Note: the PDK is modified. The flow below ran on ASAP7 with modified .lib files, in which the cells' delays, pin capacitances and power were randomly rescaled. The results are therefore not those of the original ASAP7. The other PDK files (.lef, .gds, wire RC) are unchanged.

<file path="config.mk">
export PLATFORM = asap7
export DESIGN_NAME = mario_anim_addr_gen
export DESIGN_NICKNAME = d
export VERILOG_FILES = /design/src/rtl/mario_anim_addr_gen.sv
export SDC_FILE = /design/constraint.sdc
export NUM_CORES = 1
export LEC_CHECK = 0
export ABC_AREA = 1
export BC_NLDM_LIB_FILES = /design/modified/asap7sc7p5t_AO_RVT_FF_nldm_211120.lib /design/modified/asap7sc7p5t_INVBUF_RVT_FF_nldm_220122.lib /design/modified/asap7sc7p5t_OA_RVT_FF_nldm_211120.lib /design/modified/asap7sc7p5t_SIMPLE_RVT_FF_nldm_211120.lib /design/modified/asap7sc7p5t_SEQ_RVT_FF_nldm_220123.lib
export BUFFER_PORTS_ARGS = -buffer_cell BUFx2_ASAP7_75t_R
export CORE_MARGIN = 1
export CORE_UTILIZATION = 60
export CORNER = BC
export CTS_BUF_LIST = BUFx4_ASAP7_75t_R BUFx8_ASAP7_75t_R
export CTS_CLUSTER_SIZE = 40
export DETAILED_ROUTE_END_ITERATION = 10
export PLACE_DENSITY = 0.85
export SETUP_SLACK_MARGIN = 15.0
export SKIP_LAST_GASP = 1
export SLEW_MARGIN = 20
export SYNTH_ARGS = -nofsm -noshare
export SYNTH_HDL_FRONTEND = slang
export SYNTH_SLANG_ARGS = --single-unit
</file>
<file path="constraint.sdc">
# times in ps, capacitances in fF
create_clock -name Clk -period 1270 [get_ports Clk]
set_input_delay 63.5 -clock Clk [delete_from_list [all_inputs] [get_ports Clk]]
set_output_delay 63.5 -clock Clk [all_outputs]
set_load 2 [all_outputs]
</file>
<file path="src/rtl/mario_anim_addr_gen.sv">
// Mario sprite address/frame-select stage: maps the scan position onto a 21x21 ROM address,
// mirrors it for left-facing motion, and runs the per-frame walk/jump pose sequencer.
module mario_anim_addr_gen #(
  parameter int SPR_W       = 21,
  parameter int SPR_H       = 21,
  parameter int ANIM_PERIOD = 6,
  parameter int ADDR_W      = 9
) (
  input  logic              Clk,
  input  logic              Reset,
  input  logic              frame_clk,
  input  logic [9:0]        DrawX,
  input  logic [9:0]        DrawY,
  input  logic [9:0]        mario_x,
  input  logic [9:0]        mario_y,
  input  logic              walking,
  input  logic              jumping,
  input  logic              facing_left,
  output logic [ADDR_W-1:0] read_address,
  output logic [2:0]        sprite_sel,
  output logic              in_sprite
);

  localparam int CNT_W = (ANIM_PERIOD > 1) ? $clog2(ANIM_PERIOD) : 1;
  localparam logic [CNT_W-1:0] CNT_MAX = CNT_W'(ANIM_PERIOD - 1);
  localparam logic [10:0] SPR_W11 = 11'(SPR_W);
  localparam logic [10:0] SPR_H11 = 11'(SPR_H);

  typedef enum logic [2:0] {
    STAND = 3'd0,
    WALK1 = 3'd1,
    WALK2 = 3'd2,
    WALK3 = 3'd3,
    JUMP  = 3'd4
  } state_t;

  state_t            state, state_nxt;
  logic [CNT_W-1:0]  cnt, cnt_nxt;
  logic              frame_clk_d;
  logic              frame_tick;
  logic [9:0]        pos_x, pos_y;
  logic              face_l;

  logic [10:0]       x_p0, y_p0, px_p0, py_p0, dx_p0, dy_p0, col_p0;
  logic [ADDR_W-1:0] addr_p0;
  logic              hit_p0;
  logic [ADDR_W-1:0] read_address_p1;
  logic              in_sprite_p1;

  assign frame_tick = frame_clk & ~frame_clk_d;

  // Pose sequencer: only advances on a frame tick; jumping outranks walking.
  always_comb begin
    state_nxt = state;
    cnt_nxt   = cnt;
    if (frame_tick) begin
      if (jumping) begin
        state_nxt = JUMP;
        cnt_nxt   = '0;
      end else if (walking && (state == STAND || state == JUMP)) begin
        state_nxt = WALK1;
        cnt_nxt   = '0;
      end else if (walking) begin
        if (cnt == CNT_MAX) begin
          cnt_nxt = '0;
          case (state)
            WALK1:   state_nxt = WALK2;
            WALK2:   state_nxt = WALK3;
            default: state_nxt = WALK1;
          endcase
        end else begin
          cnt_nxt = cnt + 1'b1;
        end
      end else begin
        state_nxt = STAND;
        cnt_nxt   = '0;
      end
    end
  end

  // Position and facing are frozen for the whole frame so the sprite never tears.
  always_ff @(posedge Clk) begin
    if (Reset) begin
      state       <= STAND;
      cnt         <= '0;
      frame_clk_d <= 1'b1;
      pos_x       <= '0;
      pos_y       <= '0;
      face_l      <= 1'b0;
    end else begin
      state       <= state_nxt;
      cnt         <= cnt_nxt;
      frame_clk_d <= frame_clk;
      if (frame_tick) begin
        pos_x  <= mario_x;
        pos_y  <= mario_y;
        face_l <= facing_left;
      end
    end
  end

  // Stage p0: 11-bit box test and address so pos_x+SPR_W cannot wrap at the screen edge.
  always_comb begin
    x_p0   = {1'b0, DrawX};
    y_p0   = {1'b0, DrawY};
    px_p0  = {1'b0, pos_x};
    py_p0  = {1'b0, pos_y};
    hit_p0 = (x_p0 >= px_p0) && (x_p0 < px_p0 + SPR_W11) &&
             (y_p0 >= py_p0) && (y_p0 < py_p0 + SPR_H11);
    dx_p0  = x_p0 - px_p0;
    dy_p0  = y_p0 - py_p0;
    col_p0 = face_l ? (SPR_W11 - 11'd1 - dx_p0) : dx_p0;
    addr_p0 = ADDR_W'(dy_p0 * SPR_W11 + col_p0);
  end

  // Stage p1: registered outputs, one pixel behind DrawX/DrawY.
  always_ff @(posedge Clk) begin
    if (Reset) begin
      read_address_p1 <= '0;
      in_sprite_p1    <= 1'b0;
    end else begin
      read_address_p1 <= hit_p0 ? addr_p0 : '0;
      in_sprite_p1    <= hit_p0;
    end
  end

  assign read_address = read_address_p1;
  assign in_sprite    = in_sprite_p1;
  assign sprite_sel   = state;

endmodule
</file>
<file path="asap7_excerpts/config.mk">
# From asap7/config.mk (excerpt)
# A value set with ?= is a default, which the design's own settings replace.
export DONT_USE_CELLS          = *x1p*_ASAP7* *xp*_ASAP7*
export DONT_USE_CELLS          += SDF* ICG*
export MIN_ROUTING_LAYER       ?= M2
export MIN_CLK_ROUTING_LAYER   ?= M4
export MAX_ROUTING_LAYER       ?= M7
</file>
<file path="asap7_excerpts/tech.lef">
# From asap7/lef/asap7_tech_1x_201209.lef (excerpt)
LAYER M2
  TYPE ROUTING ;
  DIRECTION HORIZONTAL ;
  WIDTH 0.018 ;
  PITCH 0.045 0.036 ;
END M2
LAYER M3
  TYPE ROUTING ;
  DIRECTION VERTICAL ;
  PITCH 0.036 ;
  WIDTH 0.018 ;
END M3
LAYER M4
  TYPE ROUTING ;
  DIRECTION HORIZONTAL ;
  PITCH 0.048 ;
  WIDTH 0.024 ;
END M4
LAYER M5
  TYPE ROUTING ;
  DIRECTION VERTICAL ;
  PITCH 0.048 ;
  WIDTH 0.024 ;
END M5
LAYER M6
  TYPE ROUTING ;
  DIRECTION HORIZONTAL ;
  PITCH 0.064 ;
  WIDTH 0.032 ;
END M6
LAYER M7
  TYPE ROUTING ;
  DIRECTION VERTICAL ;
  PITCH 0.064 ;
  WIDTH 0.032 ;
  TYPE ROUTING ;
  DIRECTION VERTICAL ;
END M7
# From asap7/lef/asap7sc7p5t_28_R_1x_220121a.lef (excerpt)
SITE asap7sc7p5t
  CLASS CORE ;
  SIZE 0.054 BY 0.270 ;
END asap7sc7p5t
</file>
<file path="asap7_excerpts/setRC.tcl">
# From asap7/setRC.tcl (excerpt)
# Resistance in kohm and capacitance in fF, per um of wire. Final timing uses extracted values instead.
set_layer_rc -layer M2 -resistance 4.62311E-02 -capacitance 1.84542E-01
set_layer_rc -layer M3 -resistance 3.63251E-02 -capacitance 1.53955E-01
set_layer_rc -layer M4 -resistance 2.03083E-02 -capacitance 1.89434E-01
set_layer_rc -layer M5 -resistance 1.93005E-02 -capacitance 1.71593E-01
set_layer_rc -layer M6 -resistance 1.18619E-02 -capacitance 1.76146E-01
set_layer_rc -layer M7 -resistance 1.25311E-02 -capacitance 1.47030E-01
set_wire_rc -signal -resistance 3.23151E-02 -capacitance 1.73323E-01
set_wire_rc -clock -resistance 5.13971E-02 -capacitance 1.44549E-01
</file>
<file path="asap7_excerpts/modified/cells.lib">
/* modified .lib (not the original values) */
/* Excerpt of the modified library that the flow read. It holds, for a selection of cell families,
   the type with the most total area after synthesis of the first run. It also covers part of the
   worst setup path after layout of the first run. Delay tables are given for some arcs of that
   path, cut to the rows and columns near its slews and loads. Where several tables fit an arc's
   edges, the slowest sets its delay; tables that set no delay on this path are left out. Further
   tables are examples, with their first few index points only. All files have the units and
   conditions of the first. Other cells, attributes and tables are omitted. */
/* /design/modified/asap7sc7p5t_AO_RVT_FF_nldm_211120.lib (modified) */
library (asap7sc7p5t_AO_RVT_FF_nldm_211120) {
  delay_model : table_lookup;
  capacitive_load_unit (1,ff);
  leakage_power_unit : "1pW";
  time_unit : "1ps";
  voltage_unit : "1V";
  input_threshold_pct_fall : 50;
  input_threshold_pct_rise : 50;
  nom_voltage : 0.77;
  output_threshold_pct_fall : 50;
  output_threshold_pct_rise : 50;
  slew_lower_threshold_pct_fall : 10;
  slew_lower_threshold_pct_rise : 10;
  slew_upper_threshold_pct_fall : 90;
  slew_upper_threshold_pct_rise : 90;
  lu_table_template (delay_template_7x7_x1) {
    variable_1 : input_net_transition;
    variable_2 : total_output_net_capacitance;
  }
  cell (AO21x1_ASAP7_75t_R) {
    area : 0.08748;
    pin (Y) {
      direction : output;
      function : "(A1 * A2) + (B)";
      timing () {
        related_pin : "B";
        timing_sense : positive_unate;
        timing_type : combinational;
        when : "(!A1 * A2)";
        cell_rise (delay_template_7x7_x1) {
          index_1 ("40, 80");
          index_2 ("0.72, 1.44");
          values ( \
            "24.0167, 27.1049", \
            "29.0685, 32.2838" \
          );
        }
      }
    }
    pin (A1) {
      direction : input;
      capacitance : 0.415405;
    }
    pin (A2) {
      direction : input;
      capacitance : 0.424896;
    }
    pin (B) {
      direction : input;
      capacitance : 0.42509;
    }
  }
  cell (AOI21x1_ASAP7_75t_R) {
    area : 0.11664;
    leakage_power () {
      value : 36.3567;
    }
    pin (Y) {
      direction : output;
      function : "(!A1 * !B) + (!A2 * !B)";
    }
    pin (A1) {
      direction : input;
      capacitance : 0.830659;
    }
    pin (A2) {
      direction : input;
      capacitance : 0.730146;
    }
    pin (B) {
      direction : input;
      capacitance : 0.831885;
    }
  }
}
/* /design/modified/asap7sc7p5t_INVBUF_RVT_FF_nldm_220122.lib (modified) */
library (asap7sc7p5t_INVBUF_RVT_FF_nldm_211120) {
  lu_table_template (delay_template_7x7_x1) {
    variable_1 : input_net_transition;
    variable_2 : total_output_net_capacitance;
  }
  cell (BUFx2_ASAP7_75t_R) {
    area : 0.0729;
    leakage_power () {
      value : 40.8799;
    }
    pin (Y) {
      direction : output;
      function : "A";
      timing () {
        related_pin : "A";
        timing_sense : positive_unate;
        timing_type : combinational;
        cell_rise (delay_template_7x7_x1) {
          index_1 ("5, 10");
          index_2 ("1.44, 2.88, 5.76");
          values ( \
            "16.0413, 18.9322, 24.0586", \
            "17.9688, 20.8524, 25.9819" \
          );
        }
      }
    }
    pin (A) {
      direction : input;
      capacitance : 0.496256;
    }
  }
  cell (INVx1_ASAP7_75t_R) {
    area : 0.04374;
    leakage_power () {
      value : 15.3296;
    }
    pin (Y) {
      direction : output;
      function : "!A";
      timing () {
        related_pin : "A";
        timing_sense : negative_unate;
        timing_type : combinational;
        cell_fall (delay_template_7x7_x1) {
          index_1 ("5, 10, 20, 40, 80");
          index_2 ("0.72, 1.44, 2.88, 5.76");
          values ( \
            "3.84872, 5.23061, 7.97807, 13.4473", \
            "4.84655, 6.5081, 9.32315, 14.7392", \
            "6.10195, 8.33136, 11.7743, 17.4243", \
            "7.66784, 10.6737, 15.3293, 22.3449", \
            "9.517, 13.5505, 19.6972, 29.2141" \
          );
        }
      }
    }
    pin (A) {
      direction : input;
      capacitance : 0.519624;
    }
  }
}
/* /design/modified/asap7sc7p5t_OA_RVT_FF_nldm_211120.lib (modified) */
library (asap7sc7p5t_OA_RVT_FF_nldm_211120) {
  lu_table_template (delay_template_7x7_x1) {
    variable_1 : input_net_transition;
    variable_2 : total_output_net_capacitance;
  }
  power_lut_template (power_template_7x7_x1) {
    variable_1 : input_transition_time;
    variable_2 : total_output_net_capacitance;
  }
  cell (OA21x2_ASAP7_75t_R) {
    area : 0.10206;
    leakage_power () {
      value : 91.1626;
    }
    pin (Y) {
      direction : output;
      function : "(A1 * B) + (A2 * B)";
      timing () {
        related_pin : "A1";
        timing_sense : positive_unate;
        timing_type : combinational;
        cell_rise (delay_template_7x7_x1) {
          index_1 ("5, 10, 20");
          index_2 ("1.44, 2.88");
          values ( \
            "17.8315, 20.7166", \
            "19.4977, 22.3835", \
            "22.6922, 25.5483" \
          );
        }
      }
      internal_power () {
        related_pin : "B";
        when : "(!A1 * A2)";
        rise_power (power_template_7x7_x1) {
          index_1 ("5, 10, 20");
          index_2 ("1.44, 2.88");
          values ( \
            "0.194568, 0.203572", \
            "0.189281, 0.197688", \
            "0.185019, 0.191035" \
          );
        }
      }
    }
    pin (A1) {
      direction : input;
      capacitance : 0.612173;
    }
    pin (A2) {
      direction : input;
      capacitance : 0.642005;
    }
    pin (B) {
      direction : input;
      capacitance : 0.629958;
    }
  }
}
/* /design/modified/asap7sc7p5t_SIMPLE_RVT_FF_nldm_211120.lib (modified) */
library (asap7sc7p5t_SIMPLE_RVT_FF_nldm_250407) {
  lu_table_template (delay_template_7x7) {
    variable_1 : input_net_transition;
    variable_2 : total_output_net_capacitance;
  }
  power_lut_template (power_template_7x7) {
    variable_1 : input_transition_time;
    variable_2 : total_output_net_capacitance;
  }
  cell (AND2x2_ASAP7_75t_R) {
    area : 0.08748;
    cell_leakage_power : 39.2975;
    leakage_power () {
      value : 39.2975;
    }
    pin (Y) {
      direction : output;
      function : "(A * B)";
      timing () {
        related_pin : "A";
        timing_sense : positive_unate;
        timing_type : combinational;
        cell_fall (delay_template_7x7) {
          index_1 ("5, 10, 20, 40");
          index_2 ("1.44, 2.88");
          values ( \
            "16.4157, 18.9201", \
            "18.3037, 20.8082", \
            "21.9954, 24.5011", \
            "27.8406, 30.4568" \
          );
        }
      }
    }
    pin (A) {
      direction : input;
      capacitance : 0.508974;
    }
    pin (B) {
      direction : input;
      capacitance : 0.51931;
    }
  }
  cell (FAx1_ASAP7_75t_R) {
    area : 0.20412;
    cell_leakage_power : 81.4408;
    leakage_power () {
      value : 81.4408;
    }
    pin (CON) {
      direction : output;
      function : "(!A * !B) + (!A * !CI) + (!B * !CI)";
      timing () {
        related_pin : "B";
        timing_sense : negative_unate;
        timing_type : combinational;
        when : "(!A * CI)";
        cell_rise (delay_template_7x7) {
          index_1 ("80, 160, 320");
          index_2 ("1.44, 2.88");
          values ( \
            "40.6313, 51.6054", \
            "53.5361, 67.6124", \
            "72.1437, 90.1805" \
          );
        }
      }
    }
    pin (SN) {
      direction : output;
      function : "(A * B * !CI) + (A * !B * CI) + (!A * B * CI) + (!A * !B * !CI)";
    }
    pin (A) {
      direction : input;
      capacitance : 1.59376;
    }
    pin (B) {
      direction : input;
      capacitance : 1.74874;
    }
    pin (CI) {
      direction : input;
      capacitance : 1.28801;
    }
  }
  cell (NAND2x1_ASAP7_75t_R) {
    area : 0.08748;
    cell_leakage_power : 32.13;
    leakage_power () {
      value : 32.13;
    }
    pin (Y) {
      direction : output;
      function : "(!A) + (!B)";
      timing () {
        related_pin : "A";
        timing_sense : negative_unate;
        timing_type : combinational;
        cell_rise (delay_template_7x7) {
          index_1 ("5, 10, 20");
          index_2 ("0.72, 1.44, 2.88");
          values ( \
            "11.3998, 14.3431, 20.0645", \
            "13.8092, 16.7701, 22.5304", \
            "18.0726, 21.5956, 27.5831" \
          );
        }
      }
    }
    pin (A) {
      direction : input;
      capacitance : 0.841604;
    }
    pin (B) {
      direction : input;
      capacitance : 0.842829;
    }
  }
  cell (NOR2x1_ASAP7_75t_R) {
    area : 0.08748;
    cell_leakage_power : 30.2761;
    leakage_power () {
      value : 30.2761;
    }
    pin (Y) {
      direction : output;
      function : "(!A * !B)";
      internal_power () {
        related_pin : "B";
        rise_power (power_template_7x7) {
          index_1 ("5, 10, 20");
          index_2 ("0.72, 1.44");
          values ( \
            "0.681849, 0.697607", \
            "0.66433, 0.677397", \
            "0.661234, 0.667864" \
          );
        }
      }
    }
    pin (A) {
      direction : input;
      capacitance : 0.958707;
    }
    pin (B) {
      direction : input;
      capacitance : 0.971687;
    }
  }
  cell (NOR2x2_ASAP7_75t_R) {
    area : 0.1458;
    pin (Y) {
      direction : output;
      function : "(!A * !B)";
      timing () {
        related_pin : "A";
        timing_sense : negative_unate;
        timing_type : combinational;
        cell_rise (delay_template_7x7) {
          index_1 ("5, 10, 20");
          index_2 ("1.44, 2.88, 5.76");
          values ( \
            "6.21503, 7.96969, 11.3958", \
            "7.30866, 9.12439, 12.5714", \
            "8.72087, 10.8928, 14.7182" \
          );
        }
      }
    }
    pin (A) {
      direction : input;
      capacitance : 1.85531;
    }
    pin (B) {
      direction : input;
      capacitance : 1.95939;
    }
  }
  cell (XOR2x2_ASAP7_75t_R) {
    area : 0.16038;
    cell_leakage_power : 85.1688;
    leakage_power () {
      value : 85.1688;
    }
    pin (Y) {
      direction : output;
      function : "(A * !B) + (!A * B)";
      timing () {
        related_pin : "A";
        timing_sense : positive_unate;
        timing_type : combinational;
        when : "!B";
        cell_fall (delay_template_7x7) {
          index_1 ("5, 10, 20");
          index_2 ("1.44, 2.88");
          values ( \
            "20.4363, 23.246", \
            "22.1102, 24.9174", \
            "25.5831, 28.3754" \
          );
        }
      }
    }
    pin (A) {
      direction : input;
      capacitance : 0.716995;
    }
    pin (B) {
      direction : input;
      capacitance : 0.778853;
    }
  }
}
/* /design/modified/asap7sc7p5t_SEQ_RVT_FF_nldm_220123.lib (modified) */
library (asap7sc7p5t_SEQ_RVT_FF_nldm_220123) {
  lu_table_template (delay_template_7x7) {
    variable_1 : input_net_transition;
    variable_2 : total_output_net_capacitance;
  }
  power_lut_template (passive_power_template_7x1) {
    variable_1 : input_transition_time;
  }
  cell (DFFHQNx1_ASAP7_75t_R) {
    area : 0.2916;
    leakage_power () {
      value : 84.3909;
    }
    pin (QN) {
      direction : output;
      function : "IQN";
      timing () {
        related_pin : "CLK";
        timing_sense : non_unate;
        timing_type : rising_edge;
        cell_rise (delay_template_7x7) {
          index_1 ("20, 40, 80");
          index_2 ("5.76, 11.52");
          values ( \
            "70.2939, 90.3997", \
            "74.9671, 95.0727", \
            "81.0481, 101.141" \
          );
        }
      }
    }
    pin (CLK) {
      direction : input;
      capacitance : 0.443708;
      internal_power () {
        when : "(!D * !QN)";
        fall_power (passive_power_template_7x1) {
          index_1 ("5, 10");
          values ( \
            "0.781034, 0.774729" \
          );
        }
      }
    }
    pin (D) {
      direction : input;
      capacitance : 0.528147;
    }
    ff (IQN,IQNN) {
      clocked_on : "CLK";
      next_state : "!D";
    }
  }
}
</file>
The following results are with the modified .lib, not the original.
### Word level (Yosys, flattened, before mapping)

Index checks and enable logic that the tools add are counted.

| word-level totals | value |
|---|---|
| register bits | 38 |
| bits in latches | 0 |
| memory bits (writable) | 0 |
| bits in read-only memories | 0 |
| output and inout port bits | 13 |
| memories kept | 0 |

| operators by class | value |
|---|---|
| add/subtract/negate cells | 7 |
| multipliers | 1 |
| divide/modulo/power cells | 0 |
| magnitude comparators | 4 |
| eq/ne operators | 5 |
| shifts and indexed selects | 0 |
| mux-type cells | 10 |
| bitwise gates (word level) | 3 |
| reduce and logical (&&, ||, !) cells | 8 |

Operators by type and width:

| kind | number |
|---|---|
| two-way mux 3 bit | 8 |
| adder 10 x 5 -> 11 bit, second input constant | 2 |
| < comparator 10 x 11 -> 1 bit | 2 |
| >= comparator 10 bit | 2 |
| multiplier 11 x 5 -> 9 bit, second input constant | 1 |
| subtractor 10 x 10 -> 11 bit | 1 |
| adder 9 bit | 1 |
| two-way mux 9 bit | 1 |
| subtractor 5 x 9 -> 9 bit, first input constant | 1 |
| subtractor 9 bit | 1 |
| == test 3 bit, second input constant | 2 |
| logical AND 1 bit | 4 |
| inequality test 4 x 1 -> 1 bit, second input constant | 1 |
| one-hot mux 2 bit (2 select lines) | 1 |
| adder 3 x 1 -> 3 bit, second input constant | 1 |
| == test 3 x 1 -> 1 bit, second input constant | 1 |
| == test 3 x 2 -> 1 bit, second input constant | 1 |
| zero test 3 bit | 1 |
| inverter 1 bit | 2 |
| AND reduction 2 bit | 1 |
| OR reduction 2 bit | 1 |
| bitwise AND 1 bit | 1 |
| logical OR 1 bit | 1 |

### Depth between registers and ports, before layout

Gate-level depths: netlist of the first run.

| depth | value |
|---|---|
| depth in word-level cells | 7 |
| gate-level depth with buffers | 26 |
| gate-level depth less buffers | 26 |

### Least setup slack after synthesis of the first run

OpenSTA, ideal clock, no wires.

| path | value |
|---|---|
| path kind | register to register |
| start point | register pos_x[1] |
| end point | register read_address_p1[8] (netlist: read_address[8]) |
| setup time | 19.2 ps |
| data arrival time | 465.2 ps |
| required time | 1250.8 ps |
| path slack | 785.6 ps |
| cell stages (with the launch flop) | 25 |
| buffers on the path | 0 |
| path through | DFFHQNx1 > INVx1 > NOR2x2 > INVx1 > OAI21x1 > AND2x2 > NOR2x1 > NOR2x1 > NOR2x1 > NOR3x1 > XOR2x2 > XOR2x2 > FAx1 > INVx1 > FAx1 > INVx1 > FAx1 > AO21x1 > AO21x1 > INVx1 > NOR3x1 > NOR2x1 > XOR2x2 > AND2x2 > NOR2x2 |

| between the ends | value |
|---|---|
| cells in the longest elaborated chain, start to end | 7 |
| elaborated cells on any way between the ends | 12 |
| those cells by class | add/sub: 4; order compare: 2; mux: 1; bitwise: 1; reduce/logical: 4 |

RTL lines:

| item | line | RTL |
|---|---|---|
| start: declaration | 41 | `logic [9:0] pos_x, pos_y;` |
| start signal: assignment | 95 | `pos_x <= mario_x;` |
| parallel branches: the longest is 7 deep, another holds subtractor 9 bit | - |  |
| end signal: assignment | 122 | `read_address_p1 <= hit_p0 ? addr_p0 : '0;` |
| end: declaration | 47 | `logic [ADDR_W-1:0] read_address_p1;` |

Parallel ways; which one is timed is not known.
A chain may end at the register's enable or synchronous reset.

### Final worst setup path of the first run

| path | value |
|---|---|
| start point | register pos_y[1] |
| end point | register read_address_p1[8] (netlist: read_address[8]) |

| between the ends | value |
|---|---|
| cells in the longest elaborated chain, start to end | 5 |
| elaborated cells on any way between the ends | 10 |
| those cells by class | add/sub: 3; mul: 1; order compare: 2; bitwise: 1; reduce/logical: 3 |

RTL lines:

| item | line | RTL |
|---|---|---|
| start: declaration | 41 |  |
| start signal: assignment | 96 | `pos_y <= mario_y;` |
| parallel branches: the longest is 5 deep, another holds subtractor 10 x 10 -> 11 bit | - |  |

Parallel ways; which one is timed is not known.

### Cells and area after synthesis of the first run, for the excerpt's cell types

Instances and area:

| library cell | number | total area (sq um) |
|---|---|---|
| NOR2x1 | 142 | 12.422 |
| DFFHQNx1 | 38 | 11.081 |
| OA21x2 | 50 | 5.103 |
| INVx1 | 114 | 4.986 |
| XOR2x2 | 27 | 4.330 |
| FAx1 | 14 | 2.858 |
| NOR2x2 | 15 | 2.187 |
| AND2x2 | 22 | 1.925 |
| AOI21x1 | 11 | 1.283 |
| NAND2x1 | 10 | 0.875 |
| BUFx2 | 9 | 0.656 |
| AO21x1 | 6 | 0.525 |
| other types (19) | 105 | 14.915 |
| all cells | 563 | 63.146 |

### Cell delays on the worst setup path of the routed design of the first run

With extracted wires. A load is pins plus wire; the timer also models wire resistance, so a delay can differ from the table's value at that load.

| launch | value |
|---|---|
| path kind | register to register |
| launch clock arrival | 53.1 ps |

Arc by arc:

| library cell | pins | transitions | input wire delay (ps) | input slew (ps) | load (fF) | arc delay (ps) | output arrival (ps) |
|---|---|---|---|---|---|---|---|
| DFFHQNx1 | CLK->QN | rise->rise | 0.0 | 22.6 | 8.84 | 81.3 | 134.4 |
| FAx1 | B->SN | rise->fall | 0.7 | 77.6 | 6.86 | 127.0 | 262.1 |
| FAx1 | B->CON | fall->rise | 2.9 | 151.2 | 1.59 | 53.5 | 318.5 |
| FAx1 | CON->SN | rise->fall | 0.0 | 65.4 | 1.46 | 22.6 | 341.1 |
| XOR2x2 | B->Y | fall->rise | 0.1 | 46.2 | 1.86 | 37.6 | 378.8 |
| NOR2x1 | B->Y | rise->fall | 0.1 | 12.0 | 1.66 | 9.1 | 388.0 |
| FAx1 | A->CON | fall->rise | 0.1 | 17.9 | 0.55 | 17.8 | 405.9 |
| INVx1 | A->Y | rise->fall | 0.0 | 25.8 | 1.62 | 9.4 | 415.4 |
| FAx1 | A->CON | fall->rise | 0.1 | 11.8 | 2.25 | 25.7 | 441.2 |
| AO21x1 | B->Y | rise->rise | 0.1 | 43.4 | 0.59 | 23.9 | 465.1 |
| AO21x1 | A2->Y | rise->rise | 0.1 | 11.3 | 1.50 | 23.6 | 488.8 |
| INVx1 | A->Y | rise->fall | 0.0 | 17.5 | 1.25 | 7.3 | 496.1 |
| NOR3x1 | C->Y | fall->rise | 0.1 | 8.8 | 0.98 | 9.3 | 505.5 |
| NOR2x1 | A->Y | rise->fall | 0.1 | 15.4 | 0.81 | 9.0 | 514.6 |
| XOR2x2 | A->Y | fall->fall | 0.1 | 9.3 | 1.70 | 22.4 | 537.0 |
| AND2x2 | A->Y | fall->fall | 0.1 | 10.0 | 1.90 | 19.1 | 556.2 |
| NOR2x2 | A->Y | fall->rise | 0.1 | 9.4 | 0.63 | 6.2 | 562.5 |

| at the end point | value |
|---|---|
| data arrival time | 562.5 ps |
| required time | 1314.6 ps |
| path slack | 752.0 ps |

The following results are with the modified .lib, not the original.
==> metrics.yaml, run 1 <==
critPathLaunchType: "flip-flop"
hpwl_um: 879.9
maxCapViolCount: 0
synth.net_count: 623
endpoint_kind: "flip-flop"
yosys.area.top_type_share: 0.1967
portBuffers: 58
grt_pass1_vias: 4309
crit_type: "flip-flop to flip-flop"
netlist_instances: 563
cp_slowest_cell: "FAx1"
yosysTopAreaCell: "NOR2x1"
skew_ps: 2.957
start_util: 0.6193
drv_slew: 0
n_antenna_cell: 0
clock_sinks: 38
period_share: 0.4078
synthToLayoutAreaGrowth_pct: 9.952
overflow: 0
via_per_inst: 6.038
final_layout_size_suffix_gt1_frac: 0.3317
via_count: 4178
rsz0062_at_grt: "no"
ctsHtreeMaxLevel: 2
synth_seq_cells: 38
ys_warn_count: 1
drc: 0
ys_async_sr_fraction: 0
routedWlPerCell_um: 1.436
grt_pass1_wl_mm: 1.743
synth.distinct_cells: 31
p_leak_nw: 25.85
max_freq_mhz: 1931
yosys_most_used_dff: "DFFHQNx1"
cts_buffers: 5
dieHeight_um: 12.26
clk_path_buf_depth: 2
cp_top_family: "adder cells"
fin_crit_ps: 518.0
postCtsHoldBufs: 0
cts_tree: "done"
path_clk_slew_ps: 23
synth_area_leaders: "NOR2x1, DFFHQNx1, NOR3x1"
crit_path_max_fanout: 7
die_x_um: 12.26
crit_path_cell_trace: "FAx1, FAx1, XOR2x2, NOR2x1, FAx1, INVx1, FAx1, AO21x1, AO21x1, INVx1, NOR3x1, NOR2x1, XOR2x2, AND2x2, NOR2x2"
slowest_delay_ps: 127
pre_cts_slack_ps: 741.9
root_buffer: "BUFx4"
cts_setup_buffers: 0
netlist_area_um2: 63.15
ys_seq_area_frac: 0.1755
coreArea_um2: 102.0
syn-mean-instance-area_um2: 0.1122
status: "completed"
grt_max_degree: 27
path_buf_inv: 2
layout_commonest_cell: "NOR2x1"
dieArea_um2: 150.3
ios: 59
worstPathRequired_ps: 1315
max_slew_margin: 0.5131
grt.total_usage: 0.08630
finish.net_count: 677
firstDrtPassIters: 3
layout_common_cells: "NOR2x1, INVx1, BUFx2, OA21x2, DFFHQNx1"
place_congestion: 0.5505
crit_path_frequent_cell: "FAx1"
fin_setup_tns_ps: 0
worst_slew_pin_slew_ps: 155.8
finalWirelength_um: 994
hold_violations: 0
cts-resized-gates: 0
setup_viol: 0
p_per_area_nw_per_um2: 3218
worst_slack_ps: 752.0
initialDrtViolationCount: 58
row_count: 37
insertion_delay_ps: 53
ir_drop_mv: 2.374
ant_nets: 0
hold_class: "input port to flip-flop"
critPathArrivalTime_ps: 563
whs_ps: 19.24
synthesized netlist by cell type (10+ instances only):
library cell    n
AND2x2         22
AOI21x1        11
DFFHQNx1       38
FAx1           14
INVx1         114
NAND2x1        10
NOR2x1        142
NOR2x2         15
NOR3x1         32
OA21x2         50
OAI21x1        19
XNOR2x2        12
XOR2x2         27
flip-flops by register name (all words and copies together), names as in the netlist:
signal and count:
pos_x 10, in_sprite 1, frame_clk_d 1, pos_y 10, cnt 3, face_l 1, sprite_sel 3, read_address 9
worst paths after layout:
check                                            from                         end  slack (ps)  cells past startpoint
worst min-delay path                        frame_clk      frame_clk_d$_SDFF_PP1_          19                      3
worst min register to register    cnt[1]$_SDFFE_PP0P_         cnt[2]$_SDFFE_PP0P_          56                      2
worst max-delay path            pos_y[1]$_SDFFE_PP0P_  read_address[8]$_SDFF_PP0_         752                     15
worst max register to register  pos_y[1]$_SDFFE_PP0P_  read_address[8]$_SDFF_PP0_         752                     15
worst reg2reg max path: stages, from the launching register on:
cell      delay [ps]
DFFHQNx1          81
FAx1             128
FAx1              79
XOR2x2            38
NOR2x1             9
FAx1              18
INVx1              9
FAx1              26
AO21x1            24
AO21x1            24
INVx1              7
NOR3x1             9
NOR2x1             9
XOR2x2            22
AND2x2            19
NOR2x2             6
report_power, final:
part           internal [mW]  switching [mW]
Sequential            0.0501         0.00198
Combinational         0.0778          0.0663
Clock                 0.0115          0.0157
Total                  0.139          0.0841
metrics by stage:
stage | area, um2 | std cells | power [mW] | utilization
detailed placement | 68.64 | 684 | 0.1986 | 0.6732
global placement | 68.64 | 684 | 0.1961 | 0.6732
CTS | 69.43 | 692 | 0.2244 | 0.6810
finish | 69.43 | 692 | 0.2234 | 0.6810
global route | 69.43 | 692 | 0.2318 | 0.6810
floorplan | 63.15 | 563 | 0.1865 | -
cells by family (layout without fill, tap and decap cells):
logic type,count (synthesis),after routing,share of synthesized area
xor gates and xnor gates,50,50,0.1295
AOI/OAI and AO/OA,96,96,0.1690
buffers and inverters,129,184,0.09698
DFF,38,38,0.1755
adders and majority gates,17,17,0.05149
and+or+nand+nor,233,233,0.3775
per-layer routing:
layer | GRT usage | up-vias | routed length (um)
M1 | - | 1778 | -
M2 | 0.1799 | 2206 | 357
M3 | 0.1875 | 161 | 520
M4 | 0.02780 | 33 | 85
M5 | 0.02156 | 0 | 30
M6 | 0 | 0 | 0
M7 | 0 | - | 0
cell type report:
class                      instances  area, um2
clock buffer                       5     0.5103
clock inverter                     3     0.2770
fill                             543      32.53
inverter                         118      5.234
multi-input combinational        396      45.94
sequential                        38      11.08
tap                               74      2.158
timing repair buffer              58      4.228
(Power assumes the default switching activity.)
==> inputs of run 2 (changes only) <==
Settings changed: CORE_UTILIZATION 60 to 55, PLACE_DENSITY 0.85 to 0.82.
Clock period 1270 ps to 460 ps, I/O delays scaled along.
The following results are with the modified .lib, not the original.
==> metrics.yaml, run 2 (synthesized netlist as in run 1, its figures left out) <==
crit_path_max_fanout: 4  # was 7
cts-resized-gates: 0  # unchanged
grt_pass1_vias: 4747  # was 4,309
maxCapViolCount: 0  # unchanged
placedCellCount: 741  # was 684
initialDrtViolationCount: 31  # was 58
nFillCells: 549  # was 543
coreArea_um2: 112.0  # was 102.0 um2
clock_sinks: 38  # unchanged
grt_max_degree: 27  # unchanged
clk_path_buf_depth: 2  # unchanged
ir_drop_mv: 6.515  # was 2.374 mV
drc: 0  # unchanged
synthToLayoutAreaGrowth_pct: 23.64  # was 9.952%
violations: "negative setup slack"
whs_ps: 1.706  # was 19.24 ps
start_util: 0.5637  # was 0.6193
period_share: 1.037  # was 0.4078
insertion_delay_ps: 52  # was 53 ps
ctsHtreeMaxLevel: 2  # unchanged
routedWlPerCell_um: 1.411  # was 1.436 um
cts_tree: "done"  # unchanged
via_count: 4650  # was 4,178
overflow: 0  # unchanged
portBuffers: 58  # unchanged
n_antenna_cell: 0  # unchanged
critPathArrivalTime_ps: 520  # was 563 ps
fin_crit_ps: 477.0  # was 518.0 ps
final_layout_size_suffix_gt1_frac: 0.4292  # was 0.3317
max_slew_margin: 0.6337  # was 0.5131
layout_commonest_cell: "NOR2x1"  # unchanged
placed_area_um2: 73.60  # was 68.64 um2
dieArea_um2: 161.6  # was 150.3 um2
p_leak_nw: 29.27  # was 25.85 nW
drv_slew: 0  # unchanged
crit_type: "flip-flop to flip-flop"  # unchanged
setup_viol: 1  # was 0
via_per_inst: 5.827  # was 6.038
worst_slew_pin_slew_ps: 117.2  # was 155.8 ps
cts_buffers: 5  # unchanged
hold_class: "input port to flip-flop"  # unchanged
firstDrtPassIters: 3  # unchanged
status: "finished with violations"  # was completed
worst_slack_ps: -16.96  # was 752.0 ps
root_buffer: "BUFx4"  # unchanged
die_x_um: 12.71  # was 12.26 um
place_congestion: 0.5418  # was 0.5505
ios: 59  # unchanged
rsz0062_at_grt: "yes"  # was no
layout_common_cells: "NOR2x1, INVx1, BUFx2, BUFx3, OA21x2"  # was NOR2x1, INVx1, BUFx2, OA21x2, DFFHQNx1
fin_cells: 798  # was 692
skew_ps: 2.381  # was 2.957 ps
finalWirelength_mm: 1.126  # was 994 um
post-route-util: 0.6970  # was 0.6810
hold_violations: 0  # unchanged
critPathLaunchType: "flip-flop"  # unchanged
worstPathRequired_ps: 503  # was 1315 ps
row_count: 39  # was 37
grt.total_usage: 0.08835  # was 0.08630
path_clk_slew_ps: 20  # was 23 ps
design_area_um2: 78.08  # was 69.43 um2
ant_nets: 0  # unchanged
dieHeight_um: 12.71  # was 12.26 um
hpwl_um: 940.1  # was 879.9 um
multiInputGateArea_um2: 46.00  # was 45.94 um2
p_per_area_nw_per_um2: 8793  # was 3218 nW/um2
endpoint_kind: "flip-flop"  # unchanged
seqCellArea_um2: 11.10  # was 11.08 um2
grt_pass1_wl_mm: 1.953  # was 1.743 mm
max_freq_mhz: 2097  # was 1931 MHz
finish.net_count: 779  # was 677
==> run 2: changes by cell type in the layout (fill, tap and decap cells not counted), moves of 2 or more <==
| cell | before | now |
|---|---|---|
| BUFx3 | 0 | 54 |
| BUFx2 | 58 | 104 |
| BUFx6f | 0 | 2 |
| INVx5 | 2 | 0 |
==> run 2: per-layer routing <==
metal / global-route usage / up-vias / wire length (um)
M6: 0 / 0 / 0
M1: - / 1982 / -
M2: 0.1736 / 2456 / 392
M7: 0 / - / 0
M4: 0.02710 / 32 / 88
M3: 0.2038 / 180 / 615
M5: 0.02093 / 0 / 29
==> run 2: timing repair <==
item	CTS	global route
setup buffers	2	1
endpoints found under the setup margin	1	2
cloned	0	0
endpoints found under the hold margin	24	4
pin swaps	1	2
hold buffers	42	4
==> run 2: worst max-delay path: stages (launching register included) <==
cell      delay, ps
DFFHQNx1         59
XNOR2x2          36
NOR2x1            9
NOR2x1           12
NOR2x1           10
NOR2x1            8
NOR2x1            9
NOR2x1           10
NOR3x1           11
BUFx3            20
NOR3x1            9
XOR2x1           22
XOR2x2           28
FAx1             38
FAx1             50
NOR2x1           15
INVx1             7
OA21x2           17
AO21x1           23
INVx1             8
NOR3x1            8
NOR2x1            7
XOR2x2           29
OAI21x1          11
NOR2x2            7
==> run 2: cell type report <==
cell class,instances,area share
clock buffer,7,0.01008
clock inverter,1,0.0009337
inverter,118,0.06723
tap,78,0.02913
timing repair buffer,160,0.1613
sequential,38,0.1421
multi-input combinational,396,0.5892
==> run 2: worst paths after layout <==
path / cells past startpoint / slack, ps / end / start
setup / recovery: 24 / -17 / read_address[8]$_SDFF_PP0_ / pos_x[1]$_SDFFE_PP0P_
hold / removal: 3 / 2 / pos_y[5]$_SDFFE_PP0P_ / mario_y[5]
setup reg to reg: 24 / -17 / read_address[8]$_SDFF_PP0_ / pos_x[1]$_SDFFE_PP0P_
hold reg to reg: 2 / 58 / cnt[2]$_SDFFE_PP0P_ / cnt[1]$_SDFFE_PP0P_
==> run 2: per-stage QoR <==
step | setup TNS, ps | setup WS, ps | power (mW)
after global placement | -13.58 | -13.58 | 0.5883
after CTS | -15.02 | -15.02 | 0.6886
final | -16.96 | -16.96 | 0.6865
after floorplan | -17.87 | -17.87 | 0.5200
after global routing | -33.83 | -33.83 | 0.7119
after detailed placement | -29.29 | -29.29 | 0.5976
==> run 2: power breakdown <==
group | total (mW) | switching (mW) | internal (mW) | leakage [nW]
logic | 0.461 | 0.198 | 0.262 | 25.5
registers | 0.143 | 0.00424 | 0.138 | 3.50
clock network | 0.0834 | 0.0385 | 0.0449 | 0.309
==> inputs of run 3 (changes only) <==
Settings changed: SKIP_CTS_REPAIR_TIMING set to 1.
The following results are with the modified .lib, not the original.
==> metrics.yaml, run 3 (synthesized netlist as in run 1, its figures left out) <==
power.total_uw: 686.5  # about the same
fin_setup_tns_ps: -18.71  # was -16.96 ps
period_share: 1.041  # was 1.037
nFillCells: 560  # was 549
m2_length_um: 387  # was 392 um
slowest_delay_ps: 60  # was 59 ps
crit_path_frequent_cell: "NOR2x1"  # unchanged
combPwrFrac: 0.670  # was 0.671
routedWlPerCell_um: 1.426  # was 1.411 um
endpoint_kind: "flip-flop"  # unchanged
place_congestion: 0.5418  # unchanged
critPathLaunchType: "flip-flop"  # unchanged
wl_m4_um: 93  # was 88 um
use_m4: 0.02563  # was 0.02710
row_count: 39  # unchanged
clock_sinks: 38  # unchanged
max_slew_margin: 0.6442  # was 0.6337
via_count: 4649  # was 4,650
cts_tree: "done"  # unchanged
fin_cells: 796  # was 798
grt.total_usage: 0.08351  # was 0.08835
critPathArrivalTime_ps: 522  # was 520 ps
placedCellCount: 741  # unchanged
start_util: 0.5637  # unchanged
hold_class: "input port to flip-flop"  # unchanged
p_per_area_nw_per_um2: 8811  # was 8793 nW/um2
crit_path_cell_trace: "XNOR2x2, NOR2x1, NOR2x1, NOR2x1, NOR2x1, NOR2x1, NOR2x1, NOR3x1, BUFx3, NOR3x1, XOR2x1, XOR2x2, FAx1, FAx1, NOR2x1, INVx1, OA21x2, AO21x1, INVx1, NOR3x1, NOR2x1, XOR2x2, OAI21x1, NOR2x2"  # unchanged
root_buffer: "BUFx4"  # unchanged
initialDrtViolationCount: 54  # was 31
p_clk_frac: 0.122  # was 0.121
rsz0062_at_grt: "yes"  # unchanged
post-route-util: 0.6956  # was 0.6970
die_x_um: 12.71  # unchanged
max_freq_mhz: 2089  # was 2097 MHz
p_int_uw: 445.1  # was 445.5 uW
firstDrtPassIters: 4  # was 3
maxCapViolCount: 0  # unchanged
design_area_um2: 77.92  # was 78.08 um2
worstPathRequired_ps: 503  # about the same
status: "finished with violations"  # unchanged
ios: 59  # unchanged
hpwl_um: 940.1  # unchanged
holdPathEnd: "pos_y[7]$_SDFFE_PP0P_"  # was pos_y[5]$_SDFFE_PP0P_
gr-max-usage-layer: "M3"  # unchanged
min_from: "mario_y[7]"  # was mario_y[5]
overflow: 0  # unchanged
coreArea_um2: 112.0  # unchanged
finalWirelength_mm: 1.135  # was 1.126 mm
m2_usage: 0.1660  # was 0.1736
grt_pass1_wl_mm: 1.845  # was 1.953 mm
worst_slack_ps: -18.71  # was -16.96 ps
violations: "negative setup slack"  # unchanged
crit_type: "flip-flop to flip-flop"  # unchanged
cts_buffers: 5  # unchanged
worst_r2r_path_depth: 24  # unchanged
hold_violations: 0  # unchanged
grt_max_degree: 27  # unchanged
rr_startpoint: "pos_x[1]$_SDFFE_PP0P_"  # unchanged
path_clk_slew_ps: 21  # was 20 ps
dieHeight_um: 12.71  # unchanged
switching_share: 0.3516  # was 0.3511
ctsHtreeMaxLevel: 2  # unchanged
layout_commonest_cell: "NOR2x1"  # unchanged
finish.net_count: 777  # was 779
cp_top_family: "simple AND/OR/NAND/NOR gates"  # unchanged
fin_crit_ps: 478.7  # was 477.0 ps
ir_drop_mv: 6.549  # was 6.515 mV
cp_slowest_cell: "DFFHQNx1"  # unchanged
synthToLayoutAreaGrowth_pct: 23.39  # was 23.64%
p_seq_frac: 0.208  # about the same
rr_endpoint: "read_address[8]$_SDFF_PP0_"  # unchanged
regToRegSetupSlack_ps: -19  # was -17 ps
drc: 0  # unchanged
placed_area_um2: 73.60  # unchanged
path_buf_inv: 3  # unchanged
p_leak_nw: 29.19  # was 29.27 nW
dieArea_um2: 161.6  # unchanged
n_antenna_cell: 0  # unchanged
portBuffers: 58  # unchanged
crit_path_max_fanout: 4  # unchanged
clk_path_buf_depth: 2  # unchanged
worst_slew_pin_slew_ps: 113.9  # was 117.2 ps
via_per_inst: 5.840  # was 5.827
wl_m3_um: 622  # was 615 um
insertion_delay_ps: 53  # was 52 ps
netSwitchingPower_uw: 241.4  # was 241.0 uW
worstHoldPathCells: 3  # unchanged
grt_pass1_vias: 4541  # was 4,747
drv_slew: 0  # unchanged
final_layout_size_suffix_gt1_frac: 0.4276  # was 0.4292
ant_nets: 0  # unchanged
grt_use_m3: 0.1906  # was 0.2038
skew_ps: 3.371  # was 2.381 ps
layout_common_cells: "NOR2x1, INVx1, BUFx2, BUFx3, OA21x2"  # unchanged
setup_viol: 1  # unchanged
-- run 3: changes by cell type in the layout (fill, tap and decap cells not counted) --
cell,delta
BUFx2,-1
BUFx3,-1
-- run 3: power by group through the flow --
| stage | Combinational (mW) | Clock, mW | Sequential (mW) |
|---|---|---|---|
| after global routing | 0.481 | 0.0877 | 0.143 |
| final | 0.460 | 0.0837 | 0.143 |
| after CTS | 0.450 | 0.0853 | 0.143 |
| after detailed placement | 0.450 | 0 | 0.148 |
| after floorplan | 0.372 | 0 | 0.148 |
| after global placement | 0.441 | 0 | 0.148 |
-- run 3: per-layer routing --
layer / share of wire / up-vias
M4: 0.082 / 31
M6: 0 / 0
M7: 0 / -
M3: 0.55 / 171
M5: 0.028 / 0
M2: 0.34 / 2470
M1: - / 1977
-- run 3: layout make-up --
type	count	area, um2	share of cell area
well taps	78	2.274	0.02919
multi-input cells	396	46.00	0.5904
clock inverters	1	0.07290	0.0009356
clock buffers	7	0.7873	0.01010
flip-flops and latches	38	11.10	0.1424
repair buffers	158	12.44	0.1596
inverters	118	5.249	0.06737
-- run 3: worst max path at each step --
stage,from,endpoint,slack [ps],depth (start not counted)
finish,pos_x[1]$_SDFFE_PP0P_,read_address[8]$_SDFF_PP0_,-19,24
global route,pos_x[1]$_SDFFE_PP0P_,read_address[8]$_SDFF_PP0_,-35,24
CTS,pos_x[1]$_SDFFE_PP0P_,read_address[8]$_SDFF_PP0_,-26,23
detailed placement,pos_x[1]$_SDFFE_PP0P_,read_address[8]$_SDFF_PP0_,-29,23
global placement,pos_x[1]$_SDFFE_PP0P_,read_address[8]$_SDFF_PP0_,-14,24
floorplan,pos_x[1]$_SDFFE_PP0P_,read_address[8]$_SDFF_PP0_,-18,24
-- run 3: worst register-to-register path: cells and delay by family (launching register included) --
| kind | cells | stage delay (ps) |
|---|---|---|
| xor+xnor | 4 | 116 |
| fa+ha+maj | 2 | 89 |
| buf+inv | 3 | 35 |
| compound gates | 3 | 52 |
| flops | 1 | 60 |
| simple gates | 12 | 120 |
-- run 3: per-stage QoR --
stage / setup slack [ps] / hold slack (ps)
2_1_floorplan: -17.87 / 18.42
3_3_place_gp: -13.58 / 37.28
3_5_place_dp: -29.29 / 37.32
4_1_cts: -26.26 / -21.40
5_1_grt: -34.79 / 0.7834
6_report: -18.71 / 1.860
